Note: the PDK is modified. The flow below ran on ASAP7 with modified .lib files, in which the cells' delays, pin capacitances and power were randomly rescaled. The results are therefore not those of the original ASAP7. The other PDK files (.lef, .gds, wire RC) are unchanged.

--- config.mk ---
export PLATFORM = asap7
export DESIGN_NAME = conv_load_scheduler
export DESIGN_NICKNAME = d
export VERILOG_FILES = /design/src/rtl/conv_pkg.sv /design/src/rtl/conv_beat_counter.sv /design/src/rtl/conv_load_scheduler.sv
export SDC_FILE = /design/constraint.sdc
export NUM_CORES = 1
export LEC_CHECK = 0
export BUFFER_PORTS_ARGS = -buffer_cell BUFx2_ASAP7_75t_R
export CAP_MARGIN = 10
export CELL_PAD_IN_SITES_DETAIL_PLACEMENT = 0
export CELL_PAD_IN_SITES_GLOBAL_PLACEMENT = 1
export CORE_MARGIN = 1
export CORE_UTILIZATION = 28
export CORNER = TC
export CTS_CLUSTER_DIAMETER = 8
export CTS_CLUSTER_SIZE = 28
export DETAILED_ROUTE_END_ITERATION = 10
export PLACE_DENSITY = 0.83
export SLEW_MARGIN = 20
export SYNTH_ARGS = -nofsm -noshare
export SYNTH_HDL_FRONTEND = slang
export SYNTH_HIERARCHICAL = 1
export SYNTH_MINIMUM_KEEP_SIZE = 0
export SYNTH_SLANG_ARGS = --single-unit
export TC_NLDM_LIB_FILES = /design/modified/asap7sc7p5t_AO_RVT_TT_nldm_211120.lib /design/modified/asap7sc7p5t_INVBUF_RVT_TT_nldm_220122.lib /design/modified/asap7sc7p5t_OA_RVT_TT_nldm_211120.lib /design/modified/asap7sc7p5t_SIMPLE_RVT_TT_nldm_211120.lib /design/modified/asap7sc7p5t_SEQ_RVT_TT_nldm_220123.lib
--- constraint.sdc ---
# times in ps, capacitances in fF
create_clock -name clk -period 469 [get_ports clk]
set_input_delay 23.45 -clock clk [delete_from_list [all_inputs] [get_ports clk]]
set_output_delay 23.45 -clock clk [all_outputs]
set_load 2 [all_outputs]
--- src/rtl/conv_pkg.sv ---
// Shared encodings for the conv load scheduler: command opcodes and FSM states.
package conv_pkg;

   typedef enum logic [1:0] {
      OP_LD_WEI = 2'd0,
      OP_LD_FTM = 2'd1,
      OP_CLEAR  = 2'd2,
      OP_START  = 2'd3
   } op_e;

   typedef enum logic [2:0] {
      S_IDLE,
      S_LD_WEI,
      S_LD_FTM,
      S_CLR,
      S_WAIT_START
   } state_e;

endpackage

--- src/rtl/conv_beat_counter.sv ---
// Remaining-beat counter for a load: loaded with the command length, stepped on each accepted beat.
module conv_beat_counter #(
   parameter int unsigned B_LEN = 16
) (
   input  logic             clk,
   input  logic             rstn,
   input  logic             i_clear,
   input  logic             i_load,
   input  logic [B_LEN-1:0] i_len,
   input  logic             i_dec,
   output logic             o_last
);

   logic [B_LEN-1:0] r_cnt;

   always_ff @(posedge clk) begin
      if (!rstn) begin
         r_cnt <= '0;
      end else if (i_clear) begin
         r_cnt <= '0;
      end else if (i_load) begin
         r_cnt <= i_len;
      end else if (i_dec && (r_cnt != '0)) begin
         r_cnt <= r_cnt - B_LEN'(1);
      end
   end

   assign o_last = (r_cnt == B_LEN'(1));

endmodule

--- src/rtl/conv_load_scheduler.sv ---
// Command sequencer between the DDR read stream and the conv units: weight/feature-map loads,
// buffer clears and a gated compute start, with stream throttling on per-unit full flags.
module conv_load_scheduler
   import conv_pkg::*;
#(
   parameter int unsigned N_CONV_UNIT = 8,
   parameter int unsigned DATA_WIDTH  = 64,
   parameter int unsigned B_LEN       = 16,
   parameter int unsigned B_UNIT      = $clog2(N_CONV_UNIT)
) (
   input  logic                   clk,
   input  logic                   rstn,
   input  logic                   halt,
   input  logic                   cmd_valid,
   output logic                   cmd_ready,
   input  logic [1:0]             cmd_op,
   input  logic [B_UNIT-1:0]      cmd_unit,
   input  logic [B_LEN-1:0]       cmd_len,
   input  logic                   s_valid,
   output logic                   s_ready,
   input  logic [DATA_WIDTH-1:0]  s_data,
   output logic [DATA_WIDTH-1:0]  di,
   output logic [N_CONV_UNIT-1:0] fb_we,
   output logic [N_CONV_UNIT-1:0] wb_we,
   output logic                   fb_clr,
   output logic                   wb_clr,
   output logic                   start,
   input  logic [N_CONV_UNIT-1:0] fb_full,
   input  logic [N_CONV_UNIT-1:0] wb_full,
   input  logic [N_CONV_UNIT-1:0] fb_suff,
   input  logic [N_CONV_UNIT-1:0] wb_suff,
   output logic                   done,
   output logic                   err,
   output logic                   busy
);

   localparam logic [N_CONV_UNIT-1:0] UNIT_ONE = {{(N_CONV_UNIT-1){1'b0}}, 1'b1};

   state_e              r_state, w_next;
   logic [B_UNIT-1:0]   r_unit;
   logic                r_done, r_err, r_start, r_clr;

   logic                w_accept, w_xfer, w_last, w_bad_unit, w_load;
   logic                w_done_set, w_err_set, w_start_set, w_clr_set;
   logic [N_CONV_UNIT-1:0] w_unit_mask;

   conv_beat_counter #(
      .B_LEN (B_LEN)
   ) u_beat_counter (
      .clk     (clk),
      .rstn    (rstn),
      .i_clear (halt),
      .i_load  (w_load),
      .i_len   (cmd_len),
      .i_dec   (w_xfer),
      .o_last  (w_last)
   );

   // Shift-based select keeps out-of-range unit values harmless for any B_UNIT width.
   assign w_unit_mask = UNIT_ONE << r_unit;
   assign w_bad_unit  = ({1'b0, cmd_unit} >= (B_UNIT+1)'(N_CONV_UNIT));

   always_comb begin
      cmd_ready = (r_state == S_IDLE) && !halt;
      w_accept  = cmd_valid && cmd_ready;

      s_ready = 1'b0;
      case (r_state)
         S_LD_WEI: s_ready = ~|(wb_full & w_unit_mask);
         S_LD_FTM: s_ready = ~|fb_full;
         default:  s_ready = 1'b0;
      endcase
      if (halt) s_ready = 1'b0;

      w_xfer = s_valid && s_ready;
      di     = w_xfer ? s_data : '0;
      wb_we  = (w_xfer && (r_state == S_LD_WEI)) ? w_unit_mask : '0;
      fb_we  = (w_xfer && (r_state == S_LD_FTM)) ? '1 : '0;
   end

   always_comb begin
      w_next      = r_state;
      w_load      = 1'b0;
      w_done_set  = 1'b0;
      w_err_set   = 1'b0;
      w_start_set = 1'b0;
      w_clr_set   = 1'b0;

      case (r_state)
         S_IDLE: begin
            if (w_accept) begin
               case (op_e'(cmd_op))
                  OP_LD_WEI: begin
                     if (w_bad_unit) begin
                        w_err_set = 1'b1;
                     end else if (cmd_len == '0) begin
                        w_done_set = 1'b1;
                     end else begin
                        w_load = 1'b1;
                        w_next = S_LD_WEI;
                     end
                  end
                  OP_LD_FTM: begin
                     if (cmd_len == '0) begin
                        w_done_set = 1'b1;
                     end else begin
                        w_load = 1'b1;
                        w_next = S_LD_FTM;
                     end
                  end
                  OP_CLEAR: w_next = S_CLR;
                  OP_START: w_next = S_WAIT_START;
                  default:  w_next = S_IDLE;
               endcase
            end
         end
         S_LD_WEI, S_LD_FTM: begin
            if (w_xfer && w_last) begin
               w_done_set = 1'b1;
               w_next     = S_IDLE;
            end
         end
         S_CLR: begin
            w_clr_set = 1'b1;
            w_next    = S_IDLE;
         end
         S_WAIT_START: begin
            if ((&fb_suff) && (&wb_suff)) begin
               w_start_set = 1'b1;
               w_next      = S_IDLE;
            end
         end
         default: w_next = S_IDLE;
      endcase

      // Halt overrides every transition and suppresses any pulse this cycle would launch.
      if (halt) begin
         w_next      = S_IDLE;
         w_load      = 1'b0;
         w_done_set  = 1'b0;
         w_err_set   = 1'b0;
         w_start_set = 1'b0;
         w_clr_set   = 1'b0;
      end
   end

   always_ff @(posedge clk) begin
      if (!rstn) begin
         r_state <= S_IDLE;
         r_unit  <= '0;
         r_done  <= 1'b0;
         r_err   <= 1'b0;
         r_start <= 1'b0;
         r_clr   <= 1'b0;
      end else begin
         r_state <= w_next;
         if (w_load) r_unit <= cmd_unit;
         r_err   <= w_err_set;
         r_start <= w_start_set;
         r_clr   <= w_clr_set;
         // Clear and start report completion one cycle after their own pulse.
         r_done  <= w_done_set | r_clr | r_start;
      end
   end

   assign done   = r_done;
   assign err    = r_err;
   assign start  = r_start;
   assign fb_clr = r_clr;
   assign wb_clr = r_clr;
   assign busy   = (r_state != S_IDLE);

endmodule

--- asap7_excerpts/config.mk ---
# Some lines of asap7/config.mk
# A value set with ?= is a default, which the design's own settings replace.
export DONT_USE_CELLS          = *x1p*_ASAP7* *xp*_ASAP7*
export DONT_USE_CELLS          += SDF* ICG*
export PLACE_DENSITY ?= 0.60
export MIN_ROUTING_LAYER       ?= M2
export MIN_CLK_ROUTING_LAYER   ?= M4
export MAX_ROUTING_LAYER       ?= M7
--- asap7_excerpts/tech.lef ---
# Some lines of asap7/lef/asap7_tech_1x_201209.lef
LAYER M1
  TYPE ROUTING ;
  DIRECTION VERTICAL ;
  PITCH 0.036 ;
  WIDTH 0.018 ;
END M1
LAYER M2
  TYPE ROUTING ;
  DIRECTION HORIZONTAL ;
  WIDTH 0.018 ;
  PITCH 0.045 0.036 ;
END M2
LAYER M3
  TYPE ROUTING ;
  DIRECTION VERTICAL ;
  PITCH 0.036 ;
  WIDTH 0.018 ;
END M3
LAYER M4
  TYPE ROUTING ;
  DIRECTION HORIZONTAL ;
  PITCH 0.048 ;
  WIDTH 0.024 ;
END M4
LAYER M5
  TYPE ROUTING ;
  DIRECTION VERTICAL ;
  PITCH 0.048 ;
  WIDTH 0.024 ;
END M5
LAYER M6
  TYPE ROUTING ;
  DIRECTION HORIZONTAL ;
  PITCH 0.064 ;
  WIDTH 0.032 ;
END M6
LAYER M7
  TYPE ROUTING ;
  DIRECTION VERTICAL ;
  PITCH 0.064 ;
  WIDTH 0.032 ;
  TYPE ROUTING ;
  DIRECTION VERTICAL ;
END M7
# Some lines of asap7/lef/asap7sc7p5t_28_R_1x_220121a.lef
SITE asap7sc7p5t
  CLASS CORE ;
  SIZE 0.054 BY 0.270 ;
END asap7sc7p5t
--- asap7_excerpts/setRC.tcl ---
# Some lines of asap7/setRC.tcl
# Resistance in kohm and capacitance in fF, per um of wire. Final timing uses extracted values instead.
set_layer_rc -layer M2 -resistance 4.62311E-02 -capacitance 1.84542E-01
set_layer_rc -layer M3 -resistance 3.63251E-02 -capacitance 1.53955E-01
set_layer_rc -layer M4 -resistance 2.03083E-02 -capacitance 1.89434E-01
set_layer_rc -layer M5 -resistance 1.93005E-02 -capacitance 1.71593E-01
set_layer_rc -layer M6 -resistance 1.18619E-02 -capacitance 1.76146E-01
set_layer_rc -layer M7 -resistance 1.25311E-02 -capacitance 1.47030E-01
set_wire_rc -signal -resistance 3.23151E-02 -capacitance 1.73323E-01
set_wire_rc -clock -resistance 5.13971E-02 -capacitance 1.44549E-01
--- asap7_excerpts/modified/cells.lib ---
/* Modified .lib (not the original ASAP7 values) */
/* Excerpt of the modified library that the flow read. Cells: for some kinds of gate, the type with
   the most total area after synthesis of the first run. It also covers part of the worst setup path
   after layout of the first run. Some of that path's arcs have their delay table, with only the
   index points near the path's slews and loads. Further tables are examples, with their first few
   index points only. Units and nominal conditions, the same in each file, are given once.
   Everything else is left out. */
/* /design/modified/asap7sc7p5t_AO_RVT_TT_nldm_211120.lib (modified) */
library (asap7sc7p5t_AO_RVT_TT_nldm_211120) {
  delay_model : table_lookup;
  capacitive_load_unit (1,ff);
  leakage_power_unit : "1pW";
  time_unit : "1ps";
  voltage_unit : "1V";
  input_threshold_pct_fall : 50;
  input_threshold_pct_rise : 50;
  nom_voltage : 0.7;
  output_threshold_pct_fall : 50;
  output_threshold_pct_rise : 50;
  slew_lower_threshold_pct_fall : 10;
  slew_lower_threshold_pct_rise : 10;
  slew_upper_threshold_pct_fall : 90;
  slew_upper_threshold_pct_rise : 90;
  lu_table_template (delay_template_7x7_x1) {
    variable_1 : input_net_transition;
    variable_2 : total_output_net_capacitance;
  }
  cell (AO21x1_ASAP7_75t_R) {
    area : 0.08748;
    leakage_power () {
      value : 86.1464;
    }
    pin (Y) {
      direction : output;
      function : "(A1 * A2) + (B)";
      timing () {
        related_pin : "A1";
        timing_sense : positive_unate;
        timing_type : combinational;
        cell_rise (delay_template_7x7_x1) {
          index_1 ("20, 40, 80");
          index_2 ("0.72, 1.44");
          values ( \
            "20.8007, 24.2378", \
            "24.136, 27.6319", \
            "28.7769, 32.3775" \
          );
        }
      }
    }
    pin (A1) {
      direction : input;
      capacitance : 0.461501;
      rise_capacitance : 0.461501;
      fall_capacitance : 0.454408;
    }
    pin (A2) {
      direction : input;
      capacitance : 0.473117;
      rise_capacitance : 0.473117;
      fall_capacitance : 0.472776;
    }
    pin (B) {
      direction : input;
      capacitance : 0.473712;
      rise_capacitance : 0.468543;
      fall_capacitance : 0.473712;
    }
  }
}
/* /design/modified/asap7sc7p5t_INVBUF_RVT_TT_nldm_220122.lib (modified) */
library (asap7sc7p5t_INVBUF_RVT_TT_nldm_211120) {
  lu_table_template (delay_template_7x7_x1) {
    variable_1 : input_net_transition;
    variable_2 : total_output_net_capacitance;
  }
  power_lut_template (power_template_7x7_x1) {
    variable_1 : input_transition_time;
    variable_2 : total_output_net_capacitance;
  }
  cell (BUFx12f_ASAP7_75t_R) {
    area : 0.26244;
    leakage_power () {
      value : 613.909;
    }
    pin (Y) {
      direction : output;
      function : "A";
      internal_power () {
        related_pin : "A";
        rise_power (power_template_7x7_x1) {
          index_1 ("5, 10");
          index_2 ("5.76, 11.52");
          values ( \
            "0.82555, 0.859925", \
            "0.811679, 0.843242" \
          );
        }
      }
    }
    pin (A) {
      direction : input;
      capacitance : 2.17888;
      rise_capacitance : 2.17888;
      fall_capacitance : 2.17751;
    }
  }
  cell (BUFx2_ASAP7_75t_R) {
    area : 0.0729;
    pin (Y) {
      direction : output;
      function : "A";
      timing () {
        related_pin : "A";
        timing_sense : positive_unate;
        timing_type : combinational;
        cell_fall (delay_template_7x7_x1) {
          index_1 ("5, 10, 20");
          index_2 ("1.44, 2.88, 5.76");
          values ( \
            "22.5322, 26.2516, 32.6722", \
            "24.5882, 28.3341, 34.7555", \
            "29.0778, 32.7193, 39.0589" \
          );
        }
      }
    }
    pin (A) {
      direction : input;
      capacitance : 0.496879;
      rise_capacitance : 0.496879;
      fall_capacitance : 0.496834;
    }
  }
  cell (INVx1_ASAP7_75t_R) {
    area : 0.04374;
    leakage_power () {
      value : 31.7185;
    }
    pin (Y) {
      direction : output;
      function : "!A";
    }
    pin (A) {
      direction : input;
      capacitance : 0.508341;
      rise_capacitance : 0.508341;
      fall_capacitance : 0.508111;
    }
  }
  cell (INVx4_ASAP7_75t_R) {
    area : 0.08748;
    pin (Y) {
      direction : output;
      function : "!A";
      timing () {
        related_pin : "A";
        timing_sense : negative_unate;
        timing_type : combinational;
        cell_rise (delay_template_7x7_x1) {
          index_1 ("20, 40, 80");
          index_2 ("5.76, 11.52, 23.04");
          values ( \
            "17.3415, 24.3165, 37.7007", \
            "23.4395, 32.5132, 46.502", \
            "31.6886, 44.3533, 62.7074" \
          );
        }
      }
    }
    pin (A) {
      direction : input;
      capacitance : 1.91589;
      rise_capacitance : 1.9156;
      fall_capacitance : 1.91589;
    }
  }
}
/* /design/modified/asap7sc7p5t_OA_RVT_TT_nldm_211120.lib (modified) */
library (asap7sc7p5t_OA_RVT_TT_nldm_211120) {
  lu_table_template (delay_template_7x7_x1) {
    variable_1 : input_net_transition;
    variable_2 : total_output_net_capacitance;
  }
  cell (OA211x2_ASAP7_75t_R) {
    area : 0.11664;
    leakage_power () {
      value : 64.9629;
    }
    pin (Y) {
      direction : output;
      function : "(A1 * B * C) + (A2 * B * C)";
    }
    pin (A1) {
      direction : input;
      capacitance : 0.605234;
      rise_capacitance : 0.599073;
      fall_capacitance : 0.605234;
    }
    pin (A2) {
      direction : input;
      capacitance : 0.640966;
      rise_capacitance : 0.640647;
      fall_capacitance : 0.640966;
    }
    pin (B) {
      direction : input;
      capacitance : 0.488327;
      rise_capacitance : 0.488327;
      fall_capacitance : 0.480561;
    }
    pin (C) {
      direction : input;
      capacitance : 0.501523;
      rise_capacitance : 0.501523;
      fall_capacitance : 0.490861;
    }
  }
  cell (OA31x2_ASAP7_75t_R) {
    area : 0.2187;
    pin (Y) {
      direction : output;
      function : "(A1 * B1) + (A2 * B1) + (A3 * B1)";
      timing () {
        related_pin : "A3";
        timing_sense : positive_unate;
        timing_type : combinational;
        cell_rise (delay_template_7x7_x1) {
          index_1 ("20, 40");
          index_2 ("1.44, 2.88, 5.76");
          values ( \
            "29.6901, 33.6113, 40.2902", \
            "35.5149, 39.473, 46.1591" \
          );
        }
      }
    }
    pin (A1) {
      direction : input;
      capacitance : 1.09338;
      rise_capacitance : 1.0733;
      fall_capacitance : 1.09338;
    }
    pin (A2) {
      direction : input;
      capacitance : 1.09903;
      rise_capacitance : 1.08097;
      fall_capacitance : 1.09903;
    }
    pin (A3) {
      direction : input;
      capacitance : 1.31891;
      rise_capacitance : 1.31891;
      fall_capacitance : 1.31709;
    }
    pin (B1) {
      direction : input;
      capacitance : 0.622232;
      rise_capacitance : 0.622232;
      fall_capacitance : 0.612621;
    }
  }
}
/* /design/modified/asap7sc7p5t_SIMPLE_RVT_TT_nldm_211120.lib (modified) */
library (asap7sc7p5t_SIMPLE_RVT_TT_nldm_211120) {
  lu_table_template (delay_template_7x7_x1) {
    variable_1 : input_net_transition;
    variable_2 : total_output_net_capacitance;
  }
  power_lut_template (power_template_7x7_x1) {
    variable_1 : input_transition_time;
    variable_2 : total_output_net_capacitance;
  }
  cell (AND2x2_ASAP7_75t_R) {
    area : 0.08748;
    pin (Y) {
      direction : output;
      function : "(A * B)";
      timing () {
        related_pin : "B";
        timing_sense : positive_unate;
        timing_type : combinational;
        cell_fall (delay_template_7x7_x1) {
          index_1 ("20, 40");
          index_2 ("1.44, 2.88");
          values ( \
            "23.3976, 26.3653", \
            "29.5993, 32.67" \
          );
        }
      }
    }
    pin (A) {
      direction : input;
      capacitance : 0.521992;
      rise_capacitance : 0.521992;
      fall_capacitance : 0.507711;
    }
    pin (B) {
      direction : input;
      capacitance : 0.568428;
      rise_capacitance : 0.568107;
      fall_capacitance : 0.568428;
    }
  }
  cell (AND2x4_ASAP7_75t_R) {
    area : 0.1458;
    leakage_power () {
      value : 119.829;
    }
    pin (Y) {
      direction : output;
      function : "(A * B)";
      internal_power () {
        related_pin : "B";
        rise_power (power_template_7x7_x1) {
          index_1 ("5, 10, 20");
          index_2 ("2.88, 5.76, 11.52");
          values ( \
            "0.357277, 0.374489, 0.390975", \
            "0.349381, 0.365529, 0.382145", \
            "0.338414, 0.35051, 0.365678" \
          );
        }
      }
    }
    pin (A) {
      direction : input;
      capacitance : 1.10465;
      rise_capacitance : 1.10465;
      fall_capacitance : 1.08015;
    }
    pin (B) {
      direction : input;
      capacitance : 1.06533;
      rise_capacitance : 1.06429;
      fall_capacitance : 1.06533;
    }
  }
  cell (NAND2x1_ASAP7_75t_R) {
    area : 0.08748;
    leakage_power () {
      value : 55.6537;
    }
    pin (Y) {
      direction : output;
      function : "(!A) + (!B)";
      timing () {
        related_pin : "A";
        timing_sense : negative_unate;
        timing_type : combinational;
        cell_rise (delay_template_7x7_x1) {
          index_1 ("5, 10");
          index_2 ("0.72, 1.44, 2.88");
          values ( \
            "9.33939, 12.0072, 17.2105", \
            "10.8833, 13.6386, 18.8246" \
          );
        }
      }
    }
    pin (A) {
      direction : input;
      capacitance : 1.00008;
      rise_capacitance : 1.00008;
      fall_capacitance : 0.963511;
    }
    pin (B) {
      direction : input;
      capacitance : 1.00023;
      rise_capacitance : 0.998731;
      fall_capacitance : 1.00023;
    }
  }
  cell (NOR2x1_ASAP7_75t_R) {
    area : 0.08748;
    leakage_power () {
      value : 59.0852;
    }
    pin (Y) {
      direction : output;
      function : "(!A * !B)";
    }
    pin (A) {
      direction : input;
      capacitance : 1.14155;
      rise_capacitance : 1.09867;
      fall_capacitance : 1.14155;
    }
    pin (B) {
      direction : input;
      capacitance : 1.15959;
      rise_capacitance : 1.15959;
      fall_capacitance : 1.15677;
    }
  }
  cell (NOR3x2_ASAP7_75t_R) {
    area : 0.2916;
    pin (Y) {
      direction : output;
      function : "(!A * !B * !C)";
      timing () {
        related_pin : "C";
        timing_sense : negative_unate;
        timing_type : combinational;
        cell_fall (delay_template_7x7_x1) {
          index_1 ("10, 20, 40");
          index_2 ("1.44, 2.88");
          values ( \
            "15.5884, 18.609", \
            "19.5683, 22.6136", \
            "26.3893, 30.0823" \
          );
        }
      }
    }
    pin (A) {
      direction : input;
      capacitance : 3.03565;
      rise_capacitance : 3.03565;
      fall_capacitance : 3.02671;
    }
    pin (B) {
      direction : input;
      capacitance : 2.96872;
      rise_capacitance : 2.85253;
      fall_capacitance : 2.96872;
    }
    pin (C) {
      direction : input;
      capacitance : 2.7386;
      rise_capacitance : 2.60968;
      fall_capacitance : 2.7386;
    }
  }
  cell (OR3x1_ASAP7_75t_R) {
    area : 0.08748;
    leakage_power () {
      value : 44.4539;
    }
    pin (Y) {
      direction : output;
      function : "(A) + (B) + (C)";
      timing () {
        related_pin : "A";
        timing_sense : positive_unate;
        timing_type : combinational;
        cell_rise (delay_template_7x7_x1) {
          index_1 ("5, 10, 20");
          index_2 ("0.72, 1.44");
          values ( \
            "12.2403, 15.0558", \
            "13.782, 16.5921", \
            "16.427, 19.2439" \
          );
        }
      }
    }
    pin (A) {
      direction : input;
      capacitance : 0.709811;
      rise_capacitance : 0.709811;
      fall_capacitance : 0.707294;
    }
    pin (B) {
      direction : input;
      capacitance : 0.663674;
      rise_capacitance : 0.650092;
      fall_capacitance : 0.663674;
    }
    pin (C) {
      direction : input;
      capacitance : 0.664018;
      rise_capacitance : 0.649168;
      fall_capacitance : 0.664018;
    }
  }
  cell (TIELOx1_ASAP7_75t_R) {
    area : 0.04374;
    leakage_power () {
      value : 1.15891;
    }
    pin (L) {
      direction : output;
      function : "0";
    }
  }
  cell (XNOR2x2_ASAP7_75t_R) {
    area : 0.16038;
    leakage_power () {
      value : 186.864;
    }
    pin (Y) {
      direction : output;
      function : "(A * B) + (!A * !B)";
      timing () {
        related_pin : "A";
        timing_sense : positive_unate;
        timing_type : combinational;
        when : "B";
        cell_rise (delay_template_7x7_x1) {
          index_1 ("5, 10, 20");
          index_2 ("1.44, 2.88");
          values ( \
            "27.7067, 32.3826", \
            "29.1675, 33.8428", \
            "32.012, 36.6718" \
          );
        }
      }
    }
    pin (A) {
      direction : input;
      capacitance : 1.17691;
      rise_capacitance : 1.17176;
      fall_capacitance : 1.17691;
    }
    pin (B) {
      direction : input;
      capacitance : 1.13782;
      rise_capacitance : 1.13782;
      fall_capacitance : 1.01128;
    }
  }
}
/* /design/modified/asap7sc7p5t_SEQ_RVT_TT_nldm_220123.lib (modified) */
library (asap7sc7p5t_SEQ_RVT_TT_nldm_220123) {
  lu_table_template (delay_template_7x7) {
    variable_1 : input_net_transition;
    variable_2 : total_output_net_capacitance;
  }
  power_lut_template (passive_power_template_7x1) {
    variable_1 : input_transition_time;
  }
  cell (DFFHQNx1_ASAP7_75t_R) {
    area : 0.2916;
    leakage_power () {
      value : 112.571;
    }
    pin (QN) {
      direction : output;
      function : "IQN";
    }
    pin (CLK) {
      direction : input;
      capacitance : 0.52221;
      rise_capacitance : 0.521914;
      fall_capacitance : 0.52221;
      internal_power () {
        when : "(!D * !QN)";
        fall_power (passive_power_template_7x1) {
          index_1 ("5, 10");
          values ( \
            "0.608267, 0.604629" \
          );
        }
      }
    }
    pin (D) {
      direction : input;
      capacitance : 0.614704;
      rise_capacitance : 0.614704;
      fall_capacitance : 0.611277;
    }
    ff (IQN,IQNN) {
      clocked_on : "CLK";
      next_state : "!D";
    }
  }
  cell (DFFHQNx2_ASAP7_75t_R) {
    area : 0.30618;
    pin (QN) {
      direction : output;
      function : "IQN";
      timing () {
        related_pin : "CLK";
        timing_sense : non_unate;
        timing_type : rising_edge;
        cell_fall (delay_template_7x7) {
          index_1 ("20, 40, 80");
          index_2 ("2.88, 5.76, 11.52");
          values ( \
            "71.4544, 81.3173, 95.7333", \
            "77.3961, 87.263, 101.682", \
            "85.6024, 95.4701, 109.894" \
          );
        }
      }
    }
    pin (CLK) {
      direction : input;
      capacitance : 0.522345;
      rise_capacitance : 0.522345;
      fall_capacitance : 0.521968;
    }
    pin (D) {
      direction : input;
      capacitance : 0.614932;
      rise_capacitance : 0.614932;
      fall_capacitance : 0.611461;
    }
    ff (IQN,IQNN) {
      clocked_on : "CLK";
      next_state : "!D";
    }
  }
}
The following results are with the modified .lib, not the original.
# == After elaboration in Yosys (flattened, before gate mapping) ==
# Index checks and enable logic that the tools add are counted.
# word_totals
out_inout_bits,88
inputBits,122
latchBits,0
reg_bits,25
wordCells,79
memories,0
romBits,0
ramBits,0
# op_classes
add_sub_neg,1
mux,27
eq_ne,13
n_lt_le_gt_ge,0
n_shift,1
div,0
multipliers,0
bitwise,5
n_reduce_logical,26
# op_table
op,count
2-to-1 mux 64 bit,1
2-to-1 mux 16 bit,2
== test 16 x 1 -> 1 bit (second input constant),1
logical NOT 16 bit,1
2-to-1 mux 8 bit,2
AND reduction 8 bit,2
nonzero test 16 bit,1
OR reduction 8 bit,2
subtractor 16 x 1 -> 16 bit (second input constant),1
2-to-1 mux 3 bit,5
2-to-1 mux 1 bit,13
one-hot mux 3 bit (4 select lines),1
one-hot mux 3 bit (3 select lines),1
bitwise AND 8 bit,1
logical AND 1 bit,8
left shift 1 x 3 -> 8 bit (first input constant),1
== test 3 x 2 -> 1 bit (second input constant),2
!= test 2 bit (second input constant),3
!= test 3 bit (second input constant),2
OR reduction 2 bit,3
AND reduction 5 bit,1
== test 2 bit (second input constant),2
one-hot mux 1 bit (2 select lines),2
== test 3 x 1 -> 1 bit (second input constant),1
10 further kinds,14

# == Logic depth before layout (Yosys ltp) ==
# Gate-level depths: netlist of the first run.
# logic_depth
ltp_word,13
ltp_mapped,14
depth_no_buf,10

# == Hierarchy ==
# The synthesis of the first run kept the hierarchy.
# by_module_without_submodules
mod,area_per_inst_um2,n_inst,cells_each,seq_area_each_um2
conv_load_scheduler,21.987,1,189,2.624
conv_beat_counter,16.592,1,133,4.666

# == Worst setup path before layout of the first run ==
# No wires, ideal clock.
# synth_path
kind,reg-to-reg
from,register r_unit[1]
to,register u_beat_counter.r_cnt[6]
setup_ps,5.8
arrival_ps,466.0
required_ps,463.2
synth_period_minus_slack_ps,471.8
slack_ps,-2.8
path_buffers,4
path_stages_with_launch,15
cell_sequence,DFFHQNx1 > BUFx6f > AND2x2 > AO21x1 > OA211x2 > OA31x2 > NOR3x2 > BUFx12f > BUFx12f > BUFx3 > INVx1 > OR5x1 > OA211x2 > AO221x2 > AND2x2
# synth_between
elab_chain_cells,9
# synth_rtl
item,line,text
start: declaration,conv_load_scheduler.sv:40,logic [B_UNIT-1:0] r_unit;
start signal: assignment,conv_load_scheduler.sv:157,if (w_load) r_unit <= cmd_unit;
left shift 1 x 3 -> 8 bit,conv_load_scheduler.sv:60,assign w_unit_mask = UNIT_ONE << r_unit;
bitwise AND 8 bit,conv_load_scheduler.sv:69,S_LD_WEI: s_ready = ~|(wb_full & w_unit_mask);
OR reduction 8 bit,conv_load_scheduler.sv:69,
logical NOT 1 bit,conv_load_scheduler.sv:69,
one-hot mux 1 bit (2 select lines),conv_load_scheduler.sv:68,case (r_state)
2-to-1 mux 1 bit,conv_load_scheduler.sv:73,if (halt) s_ready = 1'b0;
logical AND 1 bit,conv_load_scheduler.sv:75,w_xfer = s_valid && s_ready;
net w_xfer,conv_load_scheduler.sv:43,"logic w_accept, w_xfer, w_last, w_bad_unit, w_load;"
logical AND 1 bit,conv_beat_counter.sv:23,end else if (i_dec && (r_cnt != '0)) begin
nonzero test 2 bit (no line),n/a,
end signal: assignment,conv_beat_counter.sv:22,r_cnt <= i_len;
end signal: assignment,conv_beat_counter.sv:24,r_cnt <= r_cnt - B_LEN'(1);
end: declaration,conv_beat_counter.sv:14,logic [B_LEN-1:0] r_cnt;
# The timed path passes the listed nets, and every way through them passes these cells.
# A chain may end at the register's enable or synchronous reset.

# == Worst setup path in the final report of the first run ==
# layout_path
from,register r_unit[1]
to,output di[0]
# layout_between
elab_chain_cells,8
# layout_rtl
item,line,text
left shift 1 x 3 -> 8 bit,conv_load_scheduler.sv:60,
bitwise AND 8 bit,conv_load_scheduler.sv:69,
OR reduction 8 bit,conv_load_scheduler.sv:69,
logical NOT 1 bit,conv_load_scheduler.sv:69,
one-hot mux 1 bit (2 select lines),conv_load_scheduler.sv:68,
2-to-1 mux 1 bit,conv_load_scheduler.sv:73,
logical AND 1 bit,conv_load_scheduler.sv:75,
2-to-1 mux 64 bit,conv_load_scheduler.sv:76,di = w_xfer ? s_data : '0;
end: declaration,conv_load_scheduler.sv:22,"output logic [DATA_WIDTH-1:0] di,"
# No other way between the ends.

# == Use of the excerpt's cells after synthesis of the first run ==
# synth_cell_usage
lib_cell,count,total_area_um2
DFFHQNx1,25,7.290
AND2x4,40,5.832
AND2x2,43,3.762
BUFx12f,5,1.312
BUFx2,18,1.312
NAND2x1,15,1.312
AO21x1,13,1.137
OR3x1,13,1.137
INVx1,24,1.050
NOR2x1,11,0.962
OA211x2,8,0.933
XNOR2x2,5,0.802
NOR3x2,1,0.292
OA31x2,1,0.219
TIELOx1,1,0.044
types not in the excerpt (28),99,11.183
total,322,38.579

# == Worst setup path after layout of the first run, arc by arc ==
# Loads are pin plus wire capacitance. Wire resistance can move a delay away from a plain table lookup.
# layout_launch
kind,reg-to-output
launch_clk_at_ps,66.4
# layout_arcs
lib_cell,arc,edge_in_out,wire_delay_in_ps,input_transition_ps,fanout,load_cap_fF,arc_delay_ps
DFFHQNx2,CLK to QN,rise to fall,0.0,33.2,7,5.91,85.4
INVx4,A to Y,fall to rise,0.5,43.9,9,6.39,25.0
AO21x1,A1 to Y,rise to rise,0.6,29.8,1,0.66,22.1
AO22x1,B2 to Y,rise to rise,0.1,11.1,2,2.74,32.7
OA31x2,A3 to Y,rise to rise,0.4,31.4,3,5.25,42.3
NOR3x2,C to Y,rise to fall,0.4,30.8,2,2.85,26.5
BUFx12f,A to Y,fall to fall,0.2,28.1,23,20.77,34.5
BUFx6f,A to Y,fall to fall,3.4,26.8,13,14.53,37.3
AND2x2,B to Y,fall to fall,1.7,28.2,1,0.54,24.0
BUFx2,A to Y,fall to fall,0.0,7.0,1,2.23,25.3
# layout_path_end
arrival_ps,429.1
required_ps,445.6
slack_ps,16.4

The following results are with the modified .lib, not the original.
==> results of run 1 <==
## how the worst max path moves through the flow
stage	slack [ps]	from	cells past startpoint	end
2_1_floorplan	6	r_unit[1]$_SDFFE_PN0P_	14	u_beat_counter/r_cnt[6]$_SDFFE_PP0P_
3_3_place_gp	49	r_unit[1]$_SDFFE_PN0P_	9	di[0]
3_5_place_dp	45	r_unit[1]$_SDFFE_PN0P_	9	di[0]
4_1_cts	7	r_unit[1]$_SDFFE_PN0P_	9	di[0]
5_1_grt	0.2	r_unit[1]$_SDFFE_PN0P_	9	di[0]
6_report	16	r_unit[1]$_SDFFE_PN0P_	9	di[0]
## power by group through the flow
stage | sequential [W] | combinational [W] | clock [W]
6_report | 0.0000706 | 0.0000551 | 0.0000311
5_1_grt | 0.0000707 | 0.0000579 | 0.0000331
4_1_cts | 0.0000706 | 0.0000548 | 0.0000317
3_5_place_dp | 0.0000738 | 0.0000514 | 0
3_3_place_gp | 0.0000738 | 0.0000511 | 0
2_1_floorplan | 0.0000727 | 0.0000335 | 0
## repair_timing
| action | 4_1_cts | 5_1_grt |
|---|---|---|
| hold buffers | 22 | 0 |
| setup endpoints to repair | 56 | 52 |
| gates resized for setup | 6 | 6 |
| endpoints found under the hold margin | 15 | 0 |
| setup buffers | 4 | 2 |
## registers in the layout, indices dropped and copies added (netlist names)
register / cells
done: 1
fb_clr: 1
r_state: 3
r_unit: 3
start: 1
u_beat_counter/r_cnt: 16
## layout by cell type, fill, tap and decap left out, types with 5 or more instances in the layout
cell type	count
INVx1_ASAP7_75t_R	24
AND2x4_ASAP7_75t_R	41
NOR2x1_ASAP7_75t_R	11
BUFx2_ASAP7_75t_R	230
AND3x1_ASAP7_75t_R	13
OA21x2_ASAP7_75t_R	9
AO21x1_ASAP7_75t_R	13
OR3x1_ASAP7_75t_R	13
AO32x1_ASAP7_75t_R	5
AND5x1_ASAP7_75t_R	6
AND2x2_ASAP7_75t_R	42
AND4x1_ASAP7_75t_R	12
XNOR2x2_ASAP7_75t_R	5
NAND2x1_ASAP7_75t_R	15
BUFx3_ASAP7_75t_R	6
DFFHQNx1_ASAP7_75t_R	22
OR4x1_ASAP7_75t_R	11
OA211x2_ASAP7_75t_R	8
## per-layer routing
| layer | vias to the layer above | global-route usage [%] | wire length [um] |
|---|---|---|---|
| M3 | 315 | 14.7 | 524 |
| M2 | 1898 | 16.4 | 447 |
| M1 | 1539 | - | - |
| M6 | 0 | 0 | 0 |
| M5 | 0 | 4.41 | 126 |
| M7 | - | 0 | 0 |
| M4 | 149 | 2.48 | 123 |
## cells by family (layout without fill, tap and decap cells)
| logic type | Yosys count | after routing | synth area share, % |
|---|---|---|---|
| and+or+nand+nor | 179 | 179 | 49.6 |
| AOI/OAI and AO/OA | 54 | 54 | 16.6 |
| DFF | 25 | 25 | 18.9 |
| xor gates and xnor gates | 6 | 6 | 2.53 |
| buffers and inverters | 57 | 272 | 12.3 |
| other | 1 | 1 | 0.113 |
## stage by stage
step | cell area, um^2 | hold WS [ps]
after floorplan | 38.6 | 28.8
after global placement | 53.3 | 54.1
after detailed placement | 53.3 | 54.6
after CTS | 55.9 | 2.26
after global routing | 56.3 | 1.36
final | 56.3 | 1.59
## cell type report
type | count | area [um^2]
clock buffer | 3 | 0.306
clock inverter | 1 | 0.0437
fill | 686 | 79.1
inverter | 27 | 1.27
multi-input combinational | 239 | 26.6
sequential | 25 | 7.33
tap | 86 | 2.51
tie | 1 | 0.0437
timing repair buffer | 241 | 18.3
## tightest hold or removal path: stages
cell and delay [ps]:
BUFx2_ASAP7_75t_R 20, OA211x2_ASAP7_75t_R 31, OA21x2_ASAP7_75t_R 17
==> results.json, run 1 <==
{
  "max_freq_mhz": 2210,
  "share_clk_of_total_power_pct": 19.8,
  "path_delay_family": "buffers and inverters",
  "tightestPinTransition_ps": 95.6,
  "detailedPlace.worstSlack_ps": 45.1,
  "die_w_um": 13.7,
  "power.share.switching_pct": 31.4,
  "post-route-worst-setup-slack_ps": 16.4,
  "startpoint_type": "register",
  "finalWeightedCongestion": 0.590,
  "inst_count_dp": 591,
  "setup_viol": 0,
  "layout_min_cycle_time_ps": 453,
  "io_count": 210,
  "number_of_failing_hold_endpoints_at_the_final_stage": 0,
  "rrSetupSlack_ps": 30,
  "final_routed_drc_violation_total": 0,
  "fp.dieArea_um2": 189,
  "synthArstFlopShare_pct": 0,
  "cts_buffer_depth": 2,
  "htree_num_levels": 1,
  "reg2reg_depth": 12,
  "synth_fp_nets": 444,
  "cp.buffers_inverters": 4,
  "dr.first_iter.drc_count": 65,
  "final_antenna_net_count": 0,
  "cts.sink_count": 25,
  "p_total_w": 0.000157,
  "stdcell_count": 623,
  "cp_cell_sequence": "INVx4 > AO21x1 > AO22x1 > OA31x2 > NOR3x2 > BUFx12f > BUFx6f > AND2x2 > BUFx2",
  "synthMostInstantiatedCell": "AND2x2_ASAP7_75t_R",
  "endpoint_kind_of_the_worst_setup_timing_path": "output port",
  "synth_area_leader_cell": "DFFHQNx1_ASAP7_75t_R",
  "post_synth_most_frequent_cells": "AND2x2_ASAP7_75t_R (43), AND2x4_ASAP7_75t_R (40), DFFHQNx1_ASAP7_75t_R (25)",
  "worstPathArrival_ps": 429,
  "synth_area_um2": 38.6,
  "finalWirelength_um": 1220,
  "tritoncts": "done",
  "critical_path_peak_fanout": 23,
  "power-per-cell-area_nw_per_um2": 2780,
  "share_seq_of_total_power_pct": 45.0,
  "layout.nets": 660,
  "die-height_um": 13.7,
  "crit-reg2reg-capture": "u_beat_counter/r_cnt[5]$_SDFFE_PP0P_",
  "min_delay_path_depth": 3,
  "first_global_vias": 3792,
  "fin_skew_ps": 5.42,
  "intPower_w": 0.000107,
  "data_required_time_at_the_worst_endpoint_ps": 446,
  "grt_pass1_wl_um": 1930,
  "power_frac_comb_pct": 35.2,
  "hold_path_class": "input port to register",
  "dominantRegCellSynth": "DFFHQNx1_ASAP7_75t_R",
  "avgRoutedWirePerCell_um": 1.96,
  "hold-path-endpoint": "u_beat_counter/r_cnt[3]$_SDFFE_PP0P_",
  "peakVddDrop_mv": 1.00,
  "synthesis.yosys.warnings": 33,
  "drv_cap": 0,
  "cellLeakagePower_nw": 38.5,
  "clock_latency_late_sink_ps": 69,
  "setup-tns-final_ps": 0,
  "design.core.area_um2": 135,
  "run_status": "completed",
  "gr-usage-all-layers_pct": 7.75,
  "rr_startpoint": "r_unit[1]$_SDFFE_PN0P_",
  "grt_setup_unrepaired": "false",
  "layout-area-overhead-vs-synth_pct": 46.0,
  "number_of_distinct_standard_cells_referenced_by_the_synthesized_netlist": 43,
  "mean_syn_cell_area_um2": 0.120,
  "netlist_instances": 322,
  "synth_top_cells_by_area": "DFFHQNx1_ASAP7_75t_R (19%), AND2x4_ASAP7_75t_R (15%), AND2x2_ASAP7_75t_R (9.8%), BUFx12f_ASAP7_75t_R (3.4%), BUFx2_ASAP7_75t_R (3.4%)",
  "timing_worst_setup_path_type": "register to output port",
  "cts_root_buf": "BUFx4_ASAP7_75t_R",
  "switchingPower_w": 0.0000493,
  "critical-path-slowest-cell": "DFFHQNx2_ASAP7_75t_R",
  "detailroute.via_count": 3901,
  "clk_pin_slew_ps": 37,
  "synth.yosys.seq_area_share_pct": 18.9,
  "postSynthRegisterBits": 25,
  "place.detailed.hpwl_um": 1040,
  "start_util_pct": 28.5,
  "overflow": 0,
  "slew-limit-headroom_pct": 70.1,
  "cp_slowest_stage_delay_ps": 85,
  "placement_rows": 43,
  "min-delay-start": "cmd_len[3]",
  "netlist.area_leader.share_pct": 18.9,
  "final_core_utilization_pct": 41.6,
  "port_buffers": 208,
  "first_pass_iters": 3,
  "drive_above_1_share_pct": 69.5,
  "dr_vias_cell": 6.26,
  "timing_max_transition_violations_final": 0,
  "diodes": 0,
  "tritoncts.num_buffers": 3,
  "pin_count_of_the_biggest_net_entering_global_routing": 30,
  "layout_worst_path_cycle_share_pct": 96.5
}
(Power assumes the default switching activity.)
==> run 2: changes to the inputs <==
--- a/config.mk
+++ b/config.mk
@@ -9,6 +9,7 @@
 export CAP_MARGIN = 10
 export CELL_PAD_IN_SITES_DETAIL_PLACEMENT = 0
 export CELL_PAD_IN_SITES_GLOBAL_PLACEMENT = 1
+export CORE_ASPECT_RATIO = 1.4
 export CORE_MARGIN = 1
 export CORE_UTILIZATION = 28
 export CORNER = TC
==> constraint.sdc (replaced) <==
# times in ps, capacitances in fF
create_clock -name clk -period 400 [get_ports clk]
set_input_delay 20 -clock clk [delete_from_list [all_inputs] [get_ports clk]]
set_output_delay 20 -clock clk [all_outputs]
set_load 2 [all_outputs]
The following results are with the modified .lib, not the original.
==> run 2 against run 1 <==
  * The run now ends with setup timing unresolved
  * Largest cell class unchanged
  * Setup slack lost 43 ps
  * Sequential share of layout area is 0.98 points lower
  * Non-clock buffer count grew 14
  * Die area grew 0.35%
  * Clock skew shrank 2.0 ps
  * Routed wire length increased by 4.0%
  * Critical endpoint is now wb_we[3]
  * First-iteration DRC count is 66% higher
  * Worst hold slack better by 0.85 ps
==> results.json, run 2 (synthesis results as in run 1) <==
{
  "run_status": "finished, violations left",
  "violations_in_the_final_reports": "setup timing",
  "layout.nets": 674,
  "finalWirelength_um": 1270,
  "multiInputGateArea_um2": 26.7,
  "dr.first_iter.drc_count": 108,
  "mostFrequentLayoutCell": "BUFx2_ASAP7_75t_R",
  "stdcell_count": 653,
  "cts_buffer_depth": 2,
  "drv_cap": 0,
  "post-route-worst-setup-slack_ps": -26.3,
  "grt_setup_unrepaired": "true",
  "final_routed_drc_violation_total": 0,
  "tightestPinTransition_ps": 97.8,
  "gr-usage-all-layers_pct": 7.76,
  "finalHoldWorstSlack_ps": 2.44,
  "avgRoutedWirePerCell_um": 1.95,
  "place.detailed.hpwl_um": 1090,
  "placement_rows": 51,
  "register_with_the_most_flip_flops": "u_beat_counter/r_cnt",
  "io_count": 210,
  "first_global_vias": 3832,
  "inst_count_dp": 621,
  "clk_pin_slew_ps": 35,
  "peakVddDrop_mv": 1.48,
  "data_required_time_at_the_worst_endpoint_ps": 380,
  "timing_worst_setup_path_type": "register to output port",
  "port_buffers": 208,
  "max_freq_mhz": 2350,
  "cts_root_buf": "BUFx4_ASAP7_75t_R",
  "placed_area_um2": 55.2,
  "final_cell_mix": "BUFx2_ASAP7_75t_R (184), AND2x4_ASAP7_75t_R (43), AND2x2_ASAP7_75t_R (40)",
  "die_w_um": 11.9,
  "worstPathArrival_ps": 406,
  "number_of_failing_hold_endpoints_at_the_final_stage": 0,
  "critical_path_peak_fanout": 8,
  "detailroute.via_count": 3887,
  "layout_top_registers": "u_beat_counter/r_cnt x16, r_state x3, r_unit x3",
  "layout_worst_path_cycle_share_pct": 107,
  "hold_path_class": "input port to register",
  "drive_above_1_share_pct": 70.4,
  "startpoint_type": "register",
  "clock_latency_late_sink_ps": 68,
  "finalWeightedCongestion": 0.540,
  "start_util_pct": 28.4,
  "first_pass_iters": 4,
  "cellLeakagePower_nw": 47.7,
  "overflow": 0,
  "timing_max_transition_violations_final": 0,
  "setup_viol": 80,
  "fin_skew_ps": 3.41,
  "setup-tns-final_ps": -1603,
  "pin_count_of_the_biggest_net_entering_global_routing": 30,
  "endpoint_kind_of_the_worst_setup_timing_path": "output port",
  "die-height_um": 15.9,
  "fill_cells": 693,
  "layout_min_cycle_time_ps": 426,
  "htree_num_levels": 1,
  "sequential_cell_area_um2": 7.32,
  "tritoncts": "done",
  "final_antenna_net_count": 0,
  "diodes": 0,
  "tritoncts.num_buffers": 3,
  "slew-limit-headroom_pct": 69.4,
  "design.core.area_um2": 136,
  "post-route-cell-area_um2": 60.8,
  "dr_vias_cell": 5.95,
  "power-per-cell-area_nw_per_um2": 3070,
  "cts.sink_count": 25,
  "largest_register_ff_count": 16,
  "grt_pass1_wl_um": 1880,
  "fp.dieArea_um2": 189,
  "layout-area-overhead-vs-synth_pct": 57.5
}
==> run 2: changes by cell type in the layout (fill, tap and decap cells not counted), moves of 2 or more <==
cell and change:
AND2x2_ASAP7_75t_R -2, AND2x4_ASAP7_75t_R +2, BUFx2_ASAP7_75t_R -46, BUFx3_ASAP7_75t_R +28, BUFx6f_ASAP7_75t_R +32, INVx1_ASAP7_75t_R -2
==> run 2: metrics by stage <==
stage / total power (W) / util (%) / worst slack [ps]
2_1_floorplan: 0.000125 / - / -39.2
3_3_place_gp: 0.000149 / 40.6 / 19.2
3_5_place_dp: 0.000149 / 40.6 / 13.0
4_1_cts: 0.000187 / 44.5 / -27.9
5_1_grt: 0.000192 / 44.7 / -37.1
6_report: 0.000187 / 44.7 / -26.3
==> run 2: critical path: stages (launching register included) <==
cell and delay, ps:
DFFHQNx2_ASAP7_75t_R 87, AND2x4_ASAP7_75t_R 28, AO21x1_ASAP7_75t_R 22, OA211x2_ASAP7_75t_R 36
OA31x2_ASAP7_75t_R 33, NOR3x2_ASAP7_75t_R 17, BUFx6f_ASAP7_75t_R 31, AND2x4_ASAP7_75t_R 26
AND4x1_ASAP7_75t_R 31, BUFx3_ASAP7_75t_R 26
==> run 2: metal layers <==
layer	share of wire, %	global-route usage [%]	wire (um)	vias up
M7	0	0	0	-
M6	0	0	0	0
M5	6.7	2.87	85	0
M4	13	2.90	169	87
M3	48	16.9	612	319
M2	32	14.8	404	1914
M1	-	-	-	1567
==> run 2: worst paths after layout <==
| path | startpoint | cells after the start | to | slack, ps |
|---|---|---|---|---|
| worst min register to register | u_beat_counter/r_cnt[15]$_SDFFE_PP0P_ | 2 | u_beat_counter/r_cnt[15]$_SDFFE_PP0P_ | 67 |
| worst max register to register | r_unit[1]$_SDFFE_PN0P_ | 11 | u_beat_counter/r_cnt[6]$_SDFFE_PP0P_ | -0.9 |
| worst min-delay path | cmd_len[6] | 3 | u_beat_counter/r_cnt[6]$_SDFFE_PP0P_ | 2 |
| worst max-delay path | r_unit[1]$_SDFFE_PN0P_ | 9 | wb_we[3] | -26 |
==> run 2: report_power, final <==
part | internal (W) | switching (W) | total (W)
clock network | 0.0000119 | 0.0000245 | 0.0000364
logic | 0.0000358 | 0.0000320 | 0.0000678
registers | 0.0000804 | 0.00000220 | 0.0000826
total | 0.000128 | 0.0000587 | 0.000187
==> run 2: what timing repair did <==
| action | in CTS | in global routing |
|---|---|---|
| endpoints found under the setup margin | 80 | 82 |
| gates resized for setup | 120 | 2 |
| pin swaps | 9 | 8 |
| setup buffers | 4 | 1 |
| hold buffers | 22 | 2 |
| endpoints found under the hold margin | 16 | 2 |
==> run 2: layout make-up <==
type / count / share of cell area [%]
clock inverters: 1 / 0.0720
well taps: 102 / 4.89
inverters: 27 / 2.28
clock buffers: 3 / 0.504
tie cells: 1 / 0.0720
multi-input cells: 239 / 43.9
repair buffers: 255 / 36.2
flip-flops and latches: 25 / 12.0
==> run 3: changes to the inputs <==
--- a/config.mk
+++ b/config.mk
@@ -9,7 +9,6 @@
 export CAP_MARGIN = 10
 export CELL_PAD_IN_SITES_DETAIL_PLACEMENT = 0
 export CELL_PAD_IN_SITES_GLOBAL_PLACEMENT = 1
-export CORE_ASPECT_RATIO = 1.4
 export CORE_MARGIN = 1
 export CORE_UTILIZATION = 28
 export CORNER = TC
The following results are with the modified .lib, not the original.
==> run 3 against run 2 <==
  * The flow still finishes with violations (setup timing)
  * Via count rose by 4.4%
  * Global-route usage fell by 0.069 points
  * Sequential power barely moved
  * Setup slack got worse by 10 ps
  * Critical path depth rose by 3
  * Register-to-register slack got worse by 36 ps
  * First-iteration DRC count fell by 38%
  * Core utilization rose by 0.65 points
  * Worst hold slack got worse by 2.2 ps
  * Sequential cell count did not move
  * Routed wire length barely moved
  * Critical path type is now register to register
  * Largest cell class unchanged
==> results.json, run 3 (synthesis results as in run 1) <==
{
  "run_status": "finished, violations left",
  "pin_count_of_the_biggest_net_entering_global_routing": 30,
  "setup_viol": 86,
  "die_w_um": 13.7,
  "cellLeakagePower_nw": 48.3,
  "drive_above_1_share_pct": 71.4,
  "final_routed_drc_violation_total": 0,
  "hold_path_class": "input port to register",
  "diodes": 0,
  "gr-usage-all-layers_pct": 7.69,
  "final_cell_mix": "BUFx2_ASAP7_75t_R (202), AND2x4_ASAP7_75t_R (50), AND2x2_ASAP7_75t_R (33)",
  "io_count": 210,
  "tightestPinTransition_ps": 125,
  "design.core.area_um2": 135,
  "layout_top_registers": "u_beat_counter/r_cnt x16, r_state x3, r_unit x3",
  "place.detailed.hpwl_um": 1050,
  "power-per-cell-area_nw_per_um2": 3080,
  "post-route-worst-setup-slack_ps": -36.4,
  "layout_min_cycle_time_ps": 436,
  "worstPathArrival_ps": 504,
  "grt_setup_unrepaired": "true",
  "clock_latency_late_sink_ps": 68,
  "data_required_time_at_the_worst_endpoint_ps": 468,
  "fp.dieArea_um2": 189,
  "violations_in_the_final_reports": "setup timing",
  "first_pass_iters": 4,
  "first_global_vias": 3848,
  "port_buffers": 208,
  "tritoncts": "done",
  "finalWeightedCongestion": 0.605,
  "startpoint_type": "register",
  "drv_cap": 0,
  "layout_worst_path_cycle_share_pct": 109,
  "mostFrequentLayoutCell": "BUFx2_ASAP7_75t_R",
  "dr_vias_cell": 6.29,
  "dr.first_iter.drc_count": 67,
  "critical_path_peak_fanout": 7,
  "htree_num_levels": 1,
  "slew-limit-headroom_pct": 61.1,
  "detailroute.via_count": 4059,
  "finalHoldWorstSlack_ps": 0.247,
  "layout-area-overhead-vs-synth_pct": 59.0,
  "tritoncts.num_buffers": 3,
  "start_util_pct": 28.5,
  "overflow": 0,
  "timing_worst_setup_path_type": "register to register",
  "register_with_the_most_flip_flops": "u_beat_counter/r_cnt",
  "peakVddDrop_mv": 1.23,
  "die-height_um": 13.7,
  "finalWirelength_um": 1270,
  "layout.nets": 682,
  "endpoint_kind_of_the_worst_setup_timing_path": "register",
  "grt_pass1_wl_um": 1920,
  "fin_skew_ps": 3.61,
  "number_of_failing_hold_endpoints_at_the_final_stage": 0,
  "largest_register_ff_count": 16,
  "clk_pin_slew_ps": 35,
  "final_antenna_net_count": 0,
  "avgRoutedWirePerCell_um": 1.97,
  "placement_rows": 43,
  "cts_buffer_depth": 2,
  "cts_root_buf": "BUFx4_ASAP7_75t_R",
  "cts.sink_count": 25,
  "final_core_utilization_pct": 45.3,
  "max_freq_mhz": 2290,
  "timing_max_transition_violations_final": 0
}
==> run 3: cell types whose count changed in the layout (fill, tap and decap cells not counted), moves of 2 or more <==
cell and delta:
NAND2x1_ASAP7_75t_R -2, BUFx3_ASAP7_75t_R -4, AND2x4_ASAP7_75t_R +7, BUFx6f_ASAP7_75t_R -11, NOR2x2_ASAP7_75t_R +2, BUFx2_ASAP7_75t_R +18, NAND2x2_ASAP7_75t_R +2, BUFx12f_ASAP7_75t_R +3
AND2x2_ASAP7_75t_R -7
==> run 3: metal layers <==
metal | vias up | track usage (%) | wire length, um
M2 | 1987 | 15.7 | 447
M3 | 336 | 15.4 | 572
M5 | 2 | 4.11 | 127
M7 | - | 0 | 0
M1 | 1583 | - | -
M4 | 149 | 2.39 | 122
M6 | 2 | 0 | 0
==> run 3: area by class of cell <==
class                           count  area (um^2)
Timing Repair Buffer              262         22.3
Tie cell                            1       0.0437
Fill cell                         664         74.1
Inverter                           27         1.39
Clock buffer                        3        0.306
Multi-Input combinational cell    240         27.5
Clock inverter                      1       0.0437
Sequential cell                    25         7.30
Tap cell                           86         2.51
==> run 3: stage by stage <==
stage | instance area (um^2) | std cells | total power (W) | setup TNS [ps] | setup WS [ps]
after global routing | 61.4 | 645 | 0.000194 | -3228 | -45.0
after global placement | 55.2 | 608 | 0.000149 | 0 | 17.0
after CTS | 58.2 | 641 | 0.000186 | -1723 | -27.2
after detailed placement | 55.2 | 608 | 0.000149 | 0 | 7.09
final | 61.4 | 645 | 0.000189 | -2145 | -36.4
after floorplan | 39.0 | 322 | 0.000125 | -281 | -39.2
==> run 3: worst max-delay path, stage by stage (launching register included) <==
cell,delay [ps]
DFFHQNx2_ASAP7_75t_R,88
AND2x4_ASAP7_75t_R,28
AO21x1_ASAP7_75t_R,23
OA211x2_ASAP7_75t_R,35
OA31x2_ASAP7_75t_R,33
NOR3x2_ASAP7_75t_R,25
BUFx3_ASAP7_75t_R,31
BUFx6f_ASAP7_75t_R,25
INVx8_ASAP7_75t_R,11
OR5x1_ASAP7_75t_R,45
OA211x2_ASAP7_75t_R,34
AO221x2_ASAP7_75t_R,37
AND2x2_ASAP7_75t_R,19
==> run 3: worst paths after layout <==
check,from,end,slack [ps],cells after the start
min reg2reg,u_beat_counter/r_cnt[15]$_SDFFE_PP0P_,u_beat_counter/r_cnt[15]$_SDFFE_PP0P_,68,2
max reg2reg,r_unit[1]$_SDFFE_PN0P_,u_beat_counter/r_cnt[6]$_SDFFE_PP0P_,-36,12
max,r_unit[1]$_SDFFE_PN0P_,u_beat_counter/r_cnt[6]$_SDFFE_PP0P_,-36,12
min,cmd_len[11],u_beat_counter/r_cnt[11]$_SDFFE_PP0P_,0.2,3
==> run 3: repair_timing <==
item	4_1_cts	5_1_grt
resized for setup	18	71
setup buffers	6	3
pin swaps	9	18
gates cloned	0	3
hold endpoints to repair	15	0
endpoints found under the setup margin	80	90
hold buffers	23	0
==> run 3: report_power, final <==
group / switching [W] / internal [W]
clock network: 0.0000244 / 0.0000119
logic: 0.0000336 / 0.0000364
registers: 0.00000206 / 0.0000803
total: 0.0000601 / 0.000129
